## src/rtl/ex_mem_skid_stage.sv

```systemverilog
// ex_mem_skid_stage: EX/MEM pipeline register with valid/ready handshake and one-entry skid buffer
//   clock, reset              rising-edge clock, synchronous active-high reset (wins over flush)
//   flush                     synchronous flush: empties both slots, drops any same-cycle input
//   in_valid/in_ready         EX-side handshake; in_ready depends on registered state only
//   in_pc..in_ctrl            EX bundle (pc, alu, rd1, rd2, zero, wreg, ctrl)
//   out_valid/out_ready       MEM-side handshake
//   out_pc..out_ctrl          main-slot bundle, forced to zero while out_valid is low
//   fwd_valid/reg/data        hazard-unit forwarding tap, taken from the main slot only
//   stall_cnt                 saturating count of cycles with out_valid & !out_ready
module ex_mem_skid_stage #(
    parameter int DATA_W       = 64,
    parameter int REG_W        = 5,
    parameter int CTRL_W       = 8,
    parameter int REGWRITE_BIT = 7,
    parameter int ZERO_REG     = 31,
    parameter int CNT_W        = 16
) (
    input  logic              clock,
    input  logic              reset,
    input  logic              flush,
    input  logic              in_valid,
    output logic              in_ready,
    input  logic [DATA_W-1:0] in_pc,
    input  logic [DATA_W-1:0] in_alu,
    input  logic [DATA_W-1:0] in_rd1,
    input  logic [DATA_W-1:0] in_rd2,
    input  logic              in_zero,
    input  logic [REG_W-1:0]  in_wreg,
    input  logic [CTRL_W-1:0] in_ctrl,
    output logic              out_valid,
    input  logic              out_ready,
    output logic [DATA_W-1:0] out_pc,
    output logic [DATA_W-1:0] out_alu,
    output logic [DATA_W-1:0] out_rd1,
    output logic [DATA_W-1:0] out_rd2,
    output logic              out_zero,
    output logic [REG_W-1:0]  out_wreg,
    output logic [CTRL_W-1:0] out_ctrl,
    output logic              fwd_valid,
    output logic [REG_W-1:0]  fwd_reg,
    output logic [DATA_W-1:0] fwd_data,
    output logic [CNT_W-1:0]  stall_cnt
);
    localparam int BW = 4 * DATA_W + 1 + REG_W + CTRL_W;

    typedef enum logic [1:0] {EMPTY, FULL, SKID} state_t;

    state_t           state_q, state_d;
    logic [BW-1:0]    main_q, main_d, skid_q, skid_d;
    logic [BW-1:0]    in_bus, out_bus;
    logic [CNT_W-1:0] cnt_q, cnt_d;

    assign in_bus    = {in_pc, in_alu, in_rd1, in_rd2, in_zero, in_wreg, in_ctrl};
    assign in_ready  = (state_q != SKID) & ~reset;
    // Gating with reset keeps every output at zero in the reset cycle itself,
    // even when the registers still hold pre-reset contents.
    assign out_valid = (state_q != EMPTY) & ~reset;
    // Bubble gating: an empty stage never shows stale control bits downstream.
    assign out_bus   = out_valid ? main_q : '0;
    assign {out_pc, out_alu, out_rd1, out_rd2, out_zero, out_wreg, out_ctrl} = out_bus;

    assign fwd_reg   = out_wreg;
    assign fwd_data  = out_alu;
    assign fwd_valid = out_valid & out_ctrl[REGWRITE_BIT] & (out_wreg != REG_W'(ZERO_REG));

    assign stall_cnt = reset ? '0 : cnt_q;
    assign cnt_d     = (out_valid & ~out_ready & ~&cnt_q) ? cnt_q + CNT_W'(1) : cnt_q;

    // In EMPTY and FULL in_ready is high outside reset, so in_valid alone
    // means an input transfer here.
    always_comb begin
        state_d = state_q;
        main_d  = main_q;
        skid_d  = skid_q;
        case (state_q)
            EMPTY: begin
                if (in_valid) begin
                    main_d  = in_bus;
                    state_d = FULL;
                end
            end
            FULL: begin
                if (in_valid & out_ready) begin
                    main_d = in_bus;
                end else if (out_ready) begin
                    state_d = EMPTY;
                end else if (in_valid) begin
                    skid_d  = in_bus;
                    state_d = SKID;
                end
            end
            SKID: begin
                if (out_ready) begin
                    main_d  = skid_q;
                    state_d = FULL;
                end
            end
            default: state_d = EMPTY;
        endcase
        if (flush) begin
            state_d = EMPTY;
            main_d  = '0;
            skid_d  = '0;
        end
    end

    always_ff @(posedge clock) begin
        if (reset) begin
            state_q <= EMPTY;
            main_q  <= '0;
            skid_q  <= '0;
            cnt_q   <= '0;
        end else begin
            state_q <= state_d;
            main_q  <= main_d;
            skid_q  <= skid_d;
            cnt_q   <= cnt_d;
        end
    end
endmodule

```

## config.mk

```make
export PLATFORM = ihp-sg13g2
export DESIGN_NAME = ex_mem_skid_stage
export DESIGN_NICKNAME = d
export VERILOG_FILES = /design/src/rtl/ex_mem_skid_stage.sv
export SDC_FILE = /design/constraint.sdc
export NUM_CORES = 1
export LEC_CHECK = 0
export ABC_CLOCK_PERIOD_IN_PS = 1050
export BUFFER_PORTS_ARGS = -buffer_cell sg13g2_buf_2
export CORE_ASPECT_RATIO = 0.6
export CORE_MARGIN = 20
export CORE_UTILIZATION = 50
export CTS_CLUSTER_DIAMETER = 80
export DETAILED_ROUTE_END_ITERATION = 8
export PLACE_DENSITY = 0.87
export RECOVER_POWER = 50
export SLEW_MARGIN = 20
export SYNTH_ARGS = -nofsm -noshare
export SYNTH_HDL_FRONTEND = slang
export SYNTH_SLANG_ARGS = --single-unit
```

## constraint.sdc

```tcl
create_clock -name clock -period 1.05 [get_ports clock]
set_input_delay 0.1575 -clock clock [delete_from_list [all_inputs] [get_ports clock]]
set_output_delay 0.1575 -clock clock [all_outputs]
set_load 0.01 [all_outputs]
```

# After elaboration in Yosys (flattened, before gate mapping)
# Index checks and enable logic that the tools add are counted.
dict set report op_classes {
  muxes 12
  n_eq_ne 9
  reduce_logical 9
  bitwise_logic 10
  div 0
  shifts 0
  n_addsub 1
  n_lt_le_gt_ge 0
  multipliers 0
}
# operator n
set ops {}
lappend ops {{$mux 270} 4}
lappend ops {{$pmux 270 s3} 1}
lappend ops {{$add 16x1->16 const B} 1}
lappend ops {{$mux 16} 1}
lappend ops {{$reduce_and 16->1} 1}
lappend ops {{$reduce_and 4->1} 3}
lappend ops {{$mux 2} 5}
lappend ops {{$ne 2x2->1 const B} 5}
lappend ops {{$and 1x1->1} 7}
lappend ops {{$pmux 2 s3} 1}
lappend ops {{$ne 5x5->1 const B} 1}
lappend ops {{$ne 3x3->1 const B} 1}
lappend ops {{$not 1->1} 3}
lappend ops {{$reduce_bool 3->1} 1}
lappend ops {{$eq 2x1->1 const B} 1}
lappend ops {{$eq 2x2->1 const B} 1}
lappend ops {{$logic_not 2->1} 1}
lappend ops {{$reduce_bool 2->1} 1}
lappend ops {{$reduce_or 2->1} 1}
lappend ops {{$logic_not 1->1} 1}
dict set report totals {
  elab_cells 45
  mem_count 0
  ram_bits 0
  out_inout_bits 358
  regBits 558
  inputBits 275
  latch_bits 0
  romBits 0
}

# Depth between registers and ports, before layout
# Gate-level depths: netlist of the first run.
dict set report logic_depth {
  word_depth 5
  depth_mapped 8
  ltp_nobuf 4
}

# Least setup slack after synthesis of the first run
# Ideal clock, no wire load.
dict set report synth_path {
  path_kind {register to output}
  start {register state_q[1]}
  end {output port out_alu[43]}
  n_path_buf 5
  t_arrival_ps 962
  setup_slack_ps -69
  required_ps 892
  stages_incl_launch_ff 9
  cell_sequence {dfrbpq_1 > buf_2 > nor2_1 > nor2_1 > buf_2 > buf_2 > buf_1 > and2_1 > buf_1}
}
dict set report synth_between {
  elab_chain_cells 3
}
# item line
set synth_rtl {}
lappend synth_rtl {{start, declared} 48} ;# state_t state_q, state_d;
lappend synth_rtl {{start signal, assigned} 114} ;# state_q <= state_d;
lappend synth_rtl {{$reduce_bool 2->1} 57} ;# assign out_valid = (state_q != EMPTY) & ~reset;
lappend synth_rtl {{$and 1x1->1} 57}
lappend synth_rtl {{$mux 270} 59} ;# assign out_bus = out_valid ? main_q : '0;
lappend synth_rtl {{end, declared} 33} ;# output logic [DATA_W-1:0] out_alu,
# No other way between the ends.

# Worst setup path in the final report of the first run
dict set report layout_path {
  start {register state_q[0]}
  end {register main_q[178]}
}
dict set report layout_between {
  elab_chain_cells 3
  word_cells_on_any_way 9
  cone_classes {eq/ne: 5; mux: 1; reduce/logical: 3}
}
# item line
set layout_rtl {}
lappend layout_rtl {{$eq 2x1->1 (tied with other cells)} 75} ;# case (state_q)
lappend layout_rtl {{$ne 2x2->1 (no line) / $reduce_bool 3->1 (equally long branches)} -}
lappend layout_rtl {{$reduce_and 4->1 (no line)} -}
lappend layout_rtl {{end signal, assigned} 115} ;# main_q <= main_d;
lappend layout_rtl {{end, declared} 49} ;# logic [BW-1:0] main_q, main_d, skid_q, skid_d;
# Several ways; a longest one is shown, not always the timed one.
# A chain may end at the register's enable or synchronous reset.

==> PnR_summary.wiki, run 1 <==
{| class="wikitable"
! Metric !! Value
|-
| Area of the core region || 0.100 mm²
|-
| Combinational family with the most area after synthesis || simple AND/OR/NAND/NOR gates
|-
| Share of final-layout standard cells stronger than drive strength 1 || 25.0%
|-
| Worst setup startpoint || state_q[0]$_SDFFE_PP0P_
|-
| Final cell count without fillers || 4932
|-
| CTS Buf Count || 88
|-
| Layout net count || 5195
|-
| Post-Syn Area || 0.0514 mm²
|-
| Sum of net half-perimeters after detailed placement || 108000 µm
|-
| Die span in y || 288 µm
|-
| Multiplexer share of the synthesized area || 9.82%
|-
| Syn-to-layout area delta || 51.7%
|-
| Critical path's top delay family || buffers and inverters
|-
| Bufs and invs on worst path || 8
|-
| Slowest CP cell || sg13g2_dfrbpq_2
|-
| Top cells by count, synth || 558 x sg13g2_dfrbpq_1, 557 x sg13g2_nor2_1, 546 x sg13g2_nand2_1
|-
| Worst EP arrival || 1610 ps
|-
| Vias per inst || 6.24
|-
| Max-slew headroom || 89.5%
|-
| Wire length after detailed routing || 174000 µm
|-
| Per-instance average area after synthesis || 16.2 µm²
|-
| Diodes inserted || 0
|-
| Global router's overall resource usage || 15.8%
|-
| Antenna violations before repair || 0
|-
| Die Width || 454 µm
|-
| Clk Latency, worst-skew pair || 340 ps
|-
| Tap cell count || 0
|-
| Most instantiated library cell after synthesis || sg13g2_dfrbpq_1
|-
| CTS tree || done
|-
| Number of warnings issued by yosys || 1
|-
| Detailed-routing iteration count for the pre-antenna-repair pass || 5
|-
| XOR/XNOR share of the synthesized area || 0%
|-
| Max Clock Freq || 695 MHz
|-
| Total number of vias || 30800
|-
| Area fraction of the dominant cell type after synthesis || 53.2%
|-
| Relative contribution of the clock network to total power || 37.5%
|-
| Number of max-cap violations || 0
|-
| Worst R2R Start || state_q[0]$_SDFFE_PP0P_
|-
| Static Leak || 2240 nW
|-
| Switch Pwr || 9.89 mW
|-
| Number of design rule violations left after detail routing || 0
|-
| Critical path start-end classification || reg -> reg
|-
| Number of levels the H-tree was split into || 4
|-
| Power per cell area || 711 mW/mm²
|-
| Number of fill cells in the layout || 3389
|-
| Yosys reg bits || 558
|-
| Number of slew-limit violations in the final report || 0
|-
| Maximum number of pins on one net before global-route repair || 17
|-
| Placement Rows || 64
|-
| Number of top-level pins || 633
|-
| GP Congestion || 0.563
|-
| Type of destination of the critical path || flip-flop
|-
| Root buffer selected by CTS || sg13g2_buf_16
|-
| Metal4 routed wirelength || 20700 µm
|-
| Hold WC Path Type || in -> reg
|-
| Global-route wire length before repair || 241000 µm
|-
| Sequential fraction of design power || 53.6%
|-
| Residual antenna-violating net count after detailed routing || 0
|-
| Share of synthesized cell area in and, or, nand and nor gates || 26.4%
|-
| Crit path time final || 1440 ps
|-
| Ys flop type || sg13g2_dfrbpq_1
|-
| Worst setup margin || -388 ps
|-
| Port Buf Inserts || 632
|-
| Outcome || finished, violations left
|-
| Synth Instances || 3169
|-
| Pre-CTS setup slack || -452 ps
|-
| Clock transition time at the flip-flop clock pins of the worst setup and hold paths || 30 ps
|-
| DP Cell Count || 4517
|-
| Largest stage delay, worst path || 200 ps
|-
| Biggest area consumer among synthesized cells || sg13g2_dfrbpq_1
|-
| RSZ-0062 raised after global routing || yes
|-
| Top cells by area in the synthesized netlist || sg13g2_dfrbpq_1 53%, sg13g2_mux2_1 9.8%, sg13g2_nor2_1 7.9%
|-
| Part of the power in combinational logic || 8.9%
|-
| Initial Util || 51.4%
|-
| Sequential element share of the synthesized area || 53.2%
|-
| Area of the die || 0.131 mm²
|-
| GRT Residual Overflow || 0
|-
| Maximum number of buffers from clock root to sink || 3
|-
| Cells traversed along the worst timing path || buf_1 > nand2b_1 > buf_2 > a22oi_1 > buf_2 > buf_8 > buf_16 > buf_16 > buf_16 > buf_2 > nor2_1 > nor3_1
|-
| Count of cell types in the netlist || 28
|-
| Crit Path Max Fanout || 7
|-
| Final critical-path share of the clock period || 137%
|-
| Routed len/inst || 35.2 µm
|-
| Violations in the final reports || max-fanout violations, negative setup slack
|-
| Detailed-routing wirelength on Metal2 || 90300 µm
|-
| Final setup violation count || 900
|-
| Internal power component || 45.5 mW
|-
| Worst Tran Pin Value || 264 ps
|-
| Design Power || 55.4 mW
|-
| Setup skew after layout || 10.0 ps
|-
| Maximum VDD drop || 17800 µV
|-
| CP required || 1220 ps
|-
| Pins over their fanout limit || 1
|-
| Final hold violation count || 0
|-
| Compound-gate portion of the synthesized area || 5.07%
|-
| Switching Share || 17.9%
|-
| Via count of the first global-routing pass || 29400
|-
| HP Start || in_ctrl[4]
|-
| Drt first-iter violations || 2710
|-
| Critical path startpoint category || flip-flop
|-
| Wire length on Metal3 || 62200 µm
|-
| CTS sink count || 558
|}
## what timing repair did
action / CTS / global route
hold buffers: 268 / 0
setup buffers: 32 / 21
gates resized for setup: 180 / 271
hold endpoints to repair: 268 / 0
pin swaps: 26 / 26
setup endpoints to repair: 906 / 914
## routing by layer
metal / track usage, % / part of all wire (%)
Metal4: 2.38 / 12
Metal3: 20.8 / 36
Metal5: 0 / 0.17
Metal2: 42.6 / 52
## worst reg2reg max path, delay by kind of cell, from the launching register on
kind / cells / stage delay (ps)
compound gates: 1 / 90
buf+inv: 8 / 710
flops: 1 / 200
simple gates: 3 / 280
## final cells by class
| type | instances | area, µm² | area share [%] |
|---|---|---|---|
| multi-input cells | 2266 | 21800 | 27.9 |
| tie cells | 558 | 4050 | 5.20 |
| repair buffers | 1437 | 20300 | 26.0 |
| flip-flops and latches | 558 | 27300 | 35.1 |
| clock inverters | 4 | 27.2 | 0.0349 |
| clock buffers | 98 | 4420 | 5.68 |
| inverters | 11 | 59.9 | 0.0768 |
## path summary, 6_finish.rpt
| check | to | slack, ps | cells past startpoint |
|---|---|---|---|
| worst min register to register | skid_q[105]$_SDFFE_PP0P_ | 300 | 2 |
| worst max register to register | main_q[178]$_SDFFE_PP0P_ | -390 | 12 |
| worst max-delay path | main_q[178]$_SDFFE_PP0P_ | -390 | 12 |
| worst min-delay path | skid_q[4]$_SDFFE_PP0P_ | 60 | 3 |
## power groups by stage
stage	logic, mW	registers [mW]	clock network [mW]
after CTS	4.19	29.7	20.3
after global placement	3.13	29.9	0
after global routing	5.20	29.7	21.4
final	4.93	29.7	20.7
after floorplan	1.68	29.8	0
after detailed placement	3.23	29.9	0
## registers in the layout, indices dropped and copies added, names as in the netlist
signal,cells
cnt_q,16
main_q,270
state_q,2
skid_q,270
## cell usage in the layout, fill, tap and decap left out, drive strengths merged
cell type    Yosys  routed
nor2           557     557
and3             3       3
and4             7       7
inv             11      15
tiehi            1     558
buf            333    1267
mux2           278     278
nand4           10      10
nand3            7       7
nand2b           4       4
o21ai            5       5
a21o             1       1
a221oi           2       2
nand3b           1       1
dlygate4sd3      0     268
nor2b           10      10
a22oi            1       1
a21oi          276     276
and2           279     279
dfrbpq         558     558
nor3           273     273
nand2          546     546
nor4             2       2
or2              4       4
## logic make-up (layout without fill, tap and decap cells)
logic type	count (synthesis)	after routing
multiplexers	278	278
flip-flops	558	558
AO/OA/AOI/OAI	285	285
AND/OR/NAND/NOR	1703	1703
other	1	558
buffers and inverters	344	1550
## through the flow
stage                     instance area (µm²)  utilization (%)  setup TNS, ps  hold WS [ps]
after CTS                               75600             75.6        -240550         0.195
after global placement                  64700             64.7        -110990           282
after global routing                    77900             77.9        -309650          12.3
after floorplan                         55400                -          -2100           263
after detailed placement                64800             64.8        -149020           286
final                                   77900             77.9        -220580          55.3
No activity file was read; power rests on OpenSTA's default activity.
==> run 2: changes to the inputs <==
Settings changed: CORE_UTILIZATION 50 to 49, CTS_CLUSTER_DIAMETER 80 to not set, PLACE_DENSITY 0.87 to 0.86.
==> run 2 against run 1 <==
The flow still finishes with violations (max-fanout violations, negative setup slack); clock-buffer cell count shrank 1; sequential cell count is the same; first-iteration DRC count grew 20%; cell count grew 0.39%; critical endpoint is now main_q[207]$_SDFFE_PP0P_; largest cell class unchanged.
==> PnR_summary.wiki, run 2 (same netlist as run 1, synthesis figures left out) <==
{| class="wikitable"
! Metric !! Value
|-
| Outcome || finished, violations left (unchanged)
|-
| Violations in the final reports || max-fanout violations, negative setup slack (unchanged)
|-
| Global router's overall resource usage || 15.3% (was 15.8%)
|-
| Final hold violation count || 0 (unchanged)
|-
| Syn-to-layout area delta || 51.8% (was 51.7%)
|-
| Static Leak || 2390 nW (was 2240 nW)
|-
| Routed len/inst || 35.7 µm (was 35.2 µm)
|-
| Crit Path Max Fanout || 8 (was 7)
|-
| Via count of the first global-routing pass || 29400 (about the same)
|-
| Root buffer selected by CTS || sg13g2_buf_16 (unchanged)
|-
| Vias per inst || 6.30 (was 6.24)
|-
| Die span in y || 291 µm (was 288 µm)
|-
| Hold WC Path Type || in -> reg (unchanged)
|-
| Worst-case reg-to-reg path depth || 12 (unchanged)
|-
| GRT Residual Overflow || 0 (unchanged)
|-
| Worst setup margin || -400 ps (was -388 ps)
|-
| Layout net count || 5217 (was 5195)
|-
| CTS tree || done (unchanged)
|-
| Pins over their fanout limit || 1 (unchanged)
|-
| Critical path startpoint category || flip-flop (unchanged)
|-
| Critical register-to-register path endpoint || main_q[207]$_SDFFE_PP0P_ (was main_q[178]$_SDFFE_PP0P_)
|-
| Diodes inserted || 0 (unchanged)
|-
| Smallest hold slack || 59.6 ps (was 55.3 ps)
|-
| Placement Rows || 65 (was 64)
|-
| Relative contribution of the clock network to total power || 37.3% (was 37.5%)
|-
| Wire length after detailed routing || 177000 µm (was 174000 µm)
|-
| Worst setup startpoint || state_q[1]$_SDFFE_PP0P_ (was state_q[0]$_SDFFE_PP0P_)
|-
| Initial Util || 50.0% (was 51.4%)
|-
| Setup slack of the most critical reg-to-reg path || -400 ps (was -390 ps)
|-
| Commonest non-fill, non-tap cell in the layout || sg13g2_buf_2 (unchanged)
|-
| End-of-flow core utilization || 76.0% (was 77.9%)
|-
| RSZ-0062 raised after global routing || yes (unchanged)
|-
| End point of the critical path || main_q[207]$_SDFFE_PP0P_ (was main_q[178]$_SDFFE_PP0P_)
|-
| Antenna violations before repair || 0 (unchanged)
|-
| Final setup violation count || 908 (was 900)
|-
| Internal power component || 45.4 mW (was 45.5 mW)
|-
| Clk Latency, worst-skew pair || 340 ps (about the same)
|-
| Drt first-iter violations || 3246 (was 2710)
|-
| Port Buf Inserts || 632 (unchanged)
|-
| Tap cell count || 0 (unchanged)
|-
| Sequential fraction of design power || 53.7% (was 53.6%)
|-
| CTS sink count || 558 (unchanged)
|-
| Max-slew headroom || 87.8% (was 89.5%)
|-
| Total number of vias || 31200 (was 30800)
|-
| Uppermost layer routed || Metal5 (unchanged)
|-
| Number of fill cells in the layout || 3651 (was 3389)
|-
| Final critical-path share of the clock period || 138% (was 137%)
|-
| Setup skew after layout || 11.5 ps (was 10.0 ps)
|-
| Maximum number of pins on one net before global-route repair || 17 (unchanged)
|-
| Part of the power in combinational logic || 9.0% (was 8.9%)
|-
| Switch Pwr || 9.93 mW (was 9.89 mW)
|-
| CP required || 1230 ps (was 1220 ps)
|-
| Area of the die || 0.133 mm² (was 0.131 mm²)
|-
| CTS Buf Count || 87 (was 88)
|-
| Maximum VDD drop || 14400 µV (was 17800 µV)
|-
| Global-route wire length before repair || 236000 µm (was 241000 µm)
|-
| Type of destination of the critical path || flip-flop (unchanged)
|-
| Metal4 routed wirelength || 22400 µm (was 20700 µm)
|-
| Number of top-level pins || 633 (unchanged)
|-
| Critical path start-end classification || reg -> reg (unchanged)
|-
| Number of design rule violations left after detail routing || 0 (unchanged)
|-
| Max Clock Freq || 690 MHz (was 695 MHz)
|-
| Detailed-routing iteration count for the pre-antenna-repair pass || 5 (unchanged)
|-
| Pre-CTS setup slack || -690 ps (was -452 ps)
|-
| Switching Share || 17.9% (about the same)
|-
| Number of slew-limit violations in the final report || 0 (unchanged)
|-
| Worst R2R Start || state_q[1]$_SDFFE_PP0P_ (was state_q[0]$_SDFFE_PP0P_)
|-
| Largest registers || main_q: 270 flops, skid_q: 270 flops, cnt_q: 16 flops (unchanged)
|-
| Residual antenna-violating net count after detailed routing || 0 (unchanged)
|-
| Number of levels the H-tree was split into || 4 (unchanged)
|-
| Clock transition time at the flip-flop clock pins of the worst setup and hold paths || 30 ps (about the same)
|-
| Commonest non-fill, non-tap cells in the layout || 680 x sg13g2_buf_2, 558 x sg13g2_tiehi, 555 x sg13g2_dfrbpq_1, 553 x sg13g2_nor2_1, 540 x sg13g2_nand2_1 (was 665 x sg13g2_buf_2, 558 x sg13g2_tiehi, 555 x sg13g2_dfrbpq_1, 541 x sg13g2_nand2_1, 523 x sg13g2_nor2_1)
|-
| Share of final-layout standard cells stronger than drive strength 1 || 24.5% (was 25.0%)
|-
| Number of max-cap violations || 0 (unchanged)
|-
| Wire length on Metal3 || 64000 µm (was 62200 µm)
|-
| Die Width || 458 µm (was 454 µm)
|-
| Power per cell area || 710 mW/mm² (was 711 mW/mm²)
|-
| Maximum number of buffers from clock root to sink || 3 (unchanged)
|-
| Sum of net half-perimeters after detailed placement || 107000 µm (was 108000 µm)
|-
| Detailed-routing wirelength on Metal2 || 90500 µm (was 90300 µm)
|-
| Worst Tran Pin Value || 305 ps (was 264 ps)
|-
| Area of the core region || 0.103 mm² (was 0.100 mm²)
|-
| Worst EP arrival || 1630 ps (was 1610 ps)
|-
| GP Congestion || 0.550 (was 0.563)
|-
| Crit path time final || 1450 ps (was 1440 ps)
|}
==> run 2: cell types whose count changed in the layout (fill, tap and decap cells not counted), moves of 3 or more <==
cell / change
sg13g2_inv_1: -3
sg13g2_nor3_1: -17
sg13g2_buf_2: +15
sg13g2_nor3_2: +17
sg13g2_buf_1: +13
sg13g2_buf_4: +5
sg13g2_nor2_1: +30
sg13g2_buf_8: -12
sg13g2_and2_2: -21
sg13g2_nor2_2: -30
sg13g2_and2_1: +21
==> run 2: worst max-delay path, cell delays in order (launching register included) <==
cell and delay [ps]:
sg13g2_dfrbpq_2 190, sg13g2_buf_1 90, sg13g2_buf_8 80, sg13g2_buf_8 70
sg13g2_nand3b_1 100, sg13g2_o21ai_1 90, sg13g2_buf_8 150, sg13g2_buf_8 90
sg13g2_buf_16 80, sg13g2_buf_8 80, sg13g2_buf_8 80, sg13g2_nor2_1 50
sg13g2_nor3_1 150
==> run 2: worst min path at each step <==
stage | slack (ps) | cells past startpoint | start | to
3_3_place_gp | 280 | 2 | skid_q[14]$_SDFFE_PP0P_ | skid_q[14]$_SDFFE_PP0P_
4_1_cts | 4 | 3 | in_rd1[42] | skid_q[120]$_SDFFE_PP0P_
3_5_place_dp | 290 | 2 | skid_q[224]$_SDFFE_PP0P_ | skid_q[224]$_SDFFE_PP0P_
2_1_floorplan | 260 | 2 | in_ctrl[0] | skid_q[0]$_SDFFE_PP0P_
6_report | 60 | 3 | in_rd2[18] | skid_q[32]$_SDFFE_PP0P_
5_1_grt | 10 | 3 | in_rd2[18] | skid_q[32]$_SDFFE_PP0P_
==> run 2: stage by stage <==
step | instance area, µm² | setup TNS [ps] | instances | power [mW]
after floorplan | 55400 | -2100 | 3726 | 31.5
final | 78000 | -222610 | 4951 | 55.3
after global routing | 78000 | -311670 | 4951 | 56.3
after detailed placement | 65600 | -210830 | 4546 | 33.3
after global placement | 65600 | -115480 | 4539 | 33.2
after CTS | 76000 | -232660 | 4939 | 54.2
==> run 2: layer usage <==
layer / up-vias / GRT usage, %
Metal5: - / 0
Metal4: 37 / 2.22
Metal3: 2503 / 20.7
Metal2: 14900 / 40.8
Metal1: 13700 / -
==> run 2: layout make-up <==
type	instances	area (µm²)	area share, %
Sequential cell	558	27300	35.1
Multi-Input combinational cell	2266	21700	27.9
Timing Repair Buffer	1460	20400	26.1
Clock buffer	97	4400	5.64
Tie cell	558	4050	5.19
Inverter	11	59.9	0.0768
Clock inverter	1	7.26	0.00931
==> run 2: what timing repair did <==
item	CTS	global route
pin swaps	8	31
hold endpoints to repair	267	0
setup buffers	29	29
resized for setup	149	206
endpoints found under the setup margin	908	914
hold buffers	267	0
==> run 2: power groups by stage <==
stage / logic [mW] / clock network (mW) / registers, mW
after floorplan: 1.68 / 0 / 29.8
after global placement: 3.27 / 0 / 29.9
after detailed placement: 3.37 / 0 / 29.9
after CTS: 4.30 / 20.2 / 29.7
after global routing: 5.23 / 21.3 / 29.7
final: 4.96 / 20.7 / 29.7
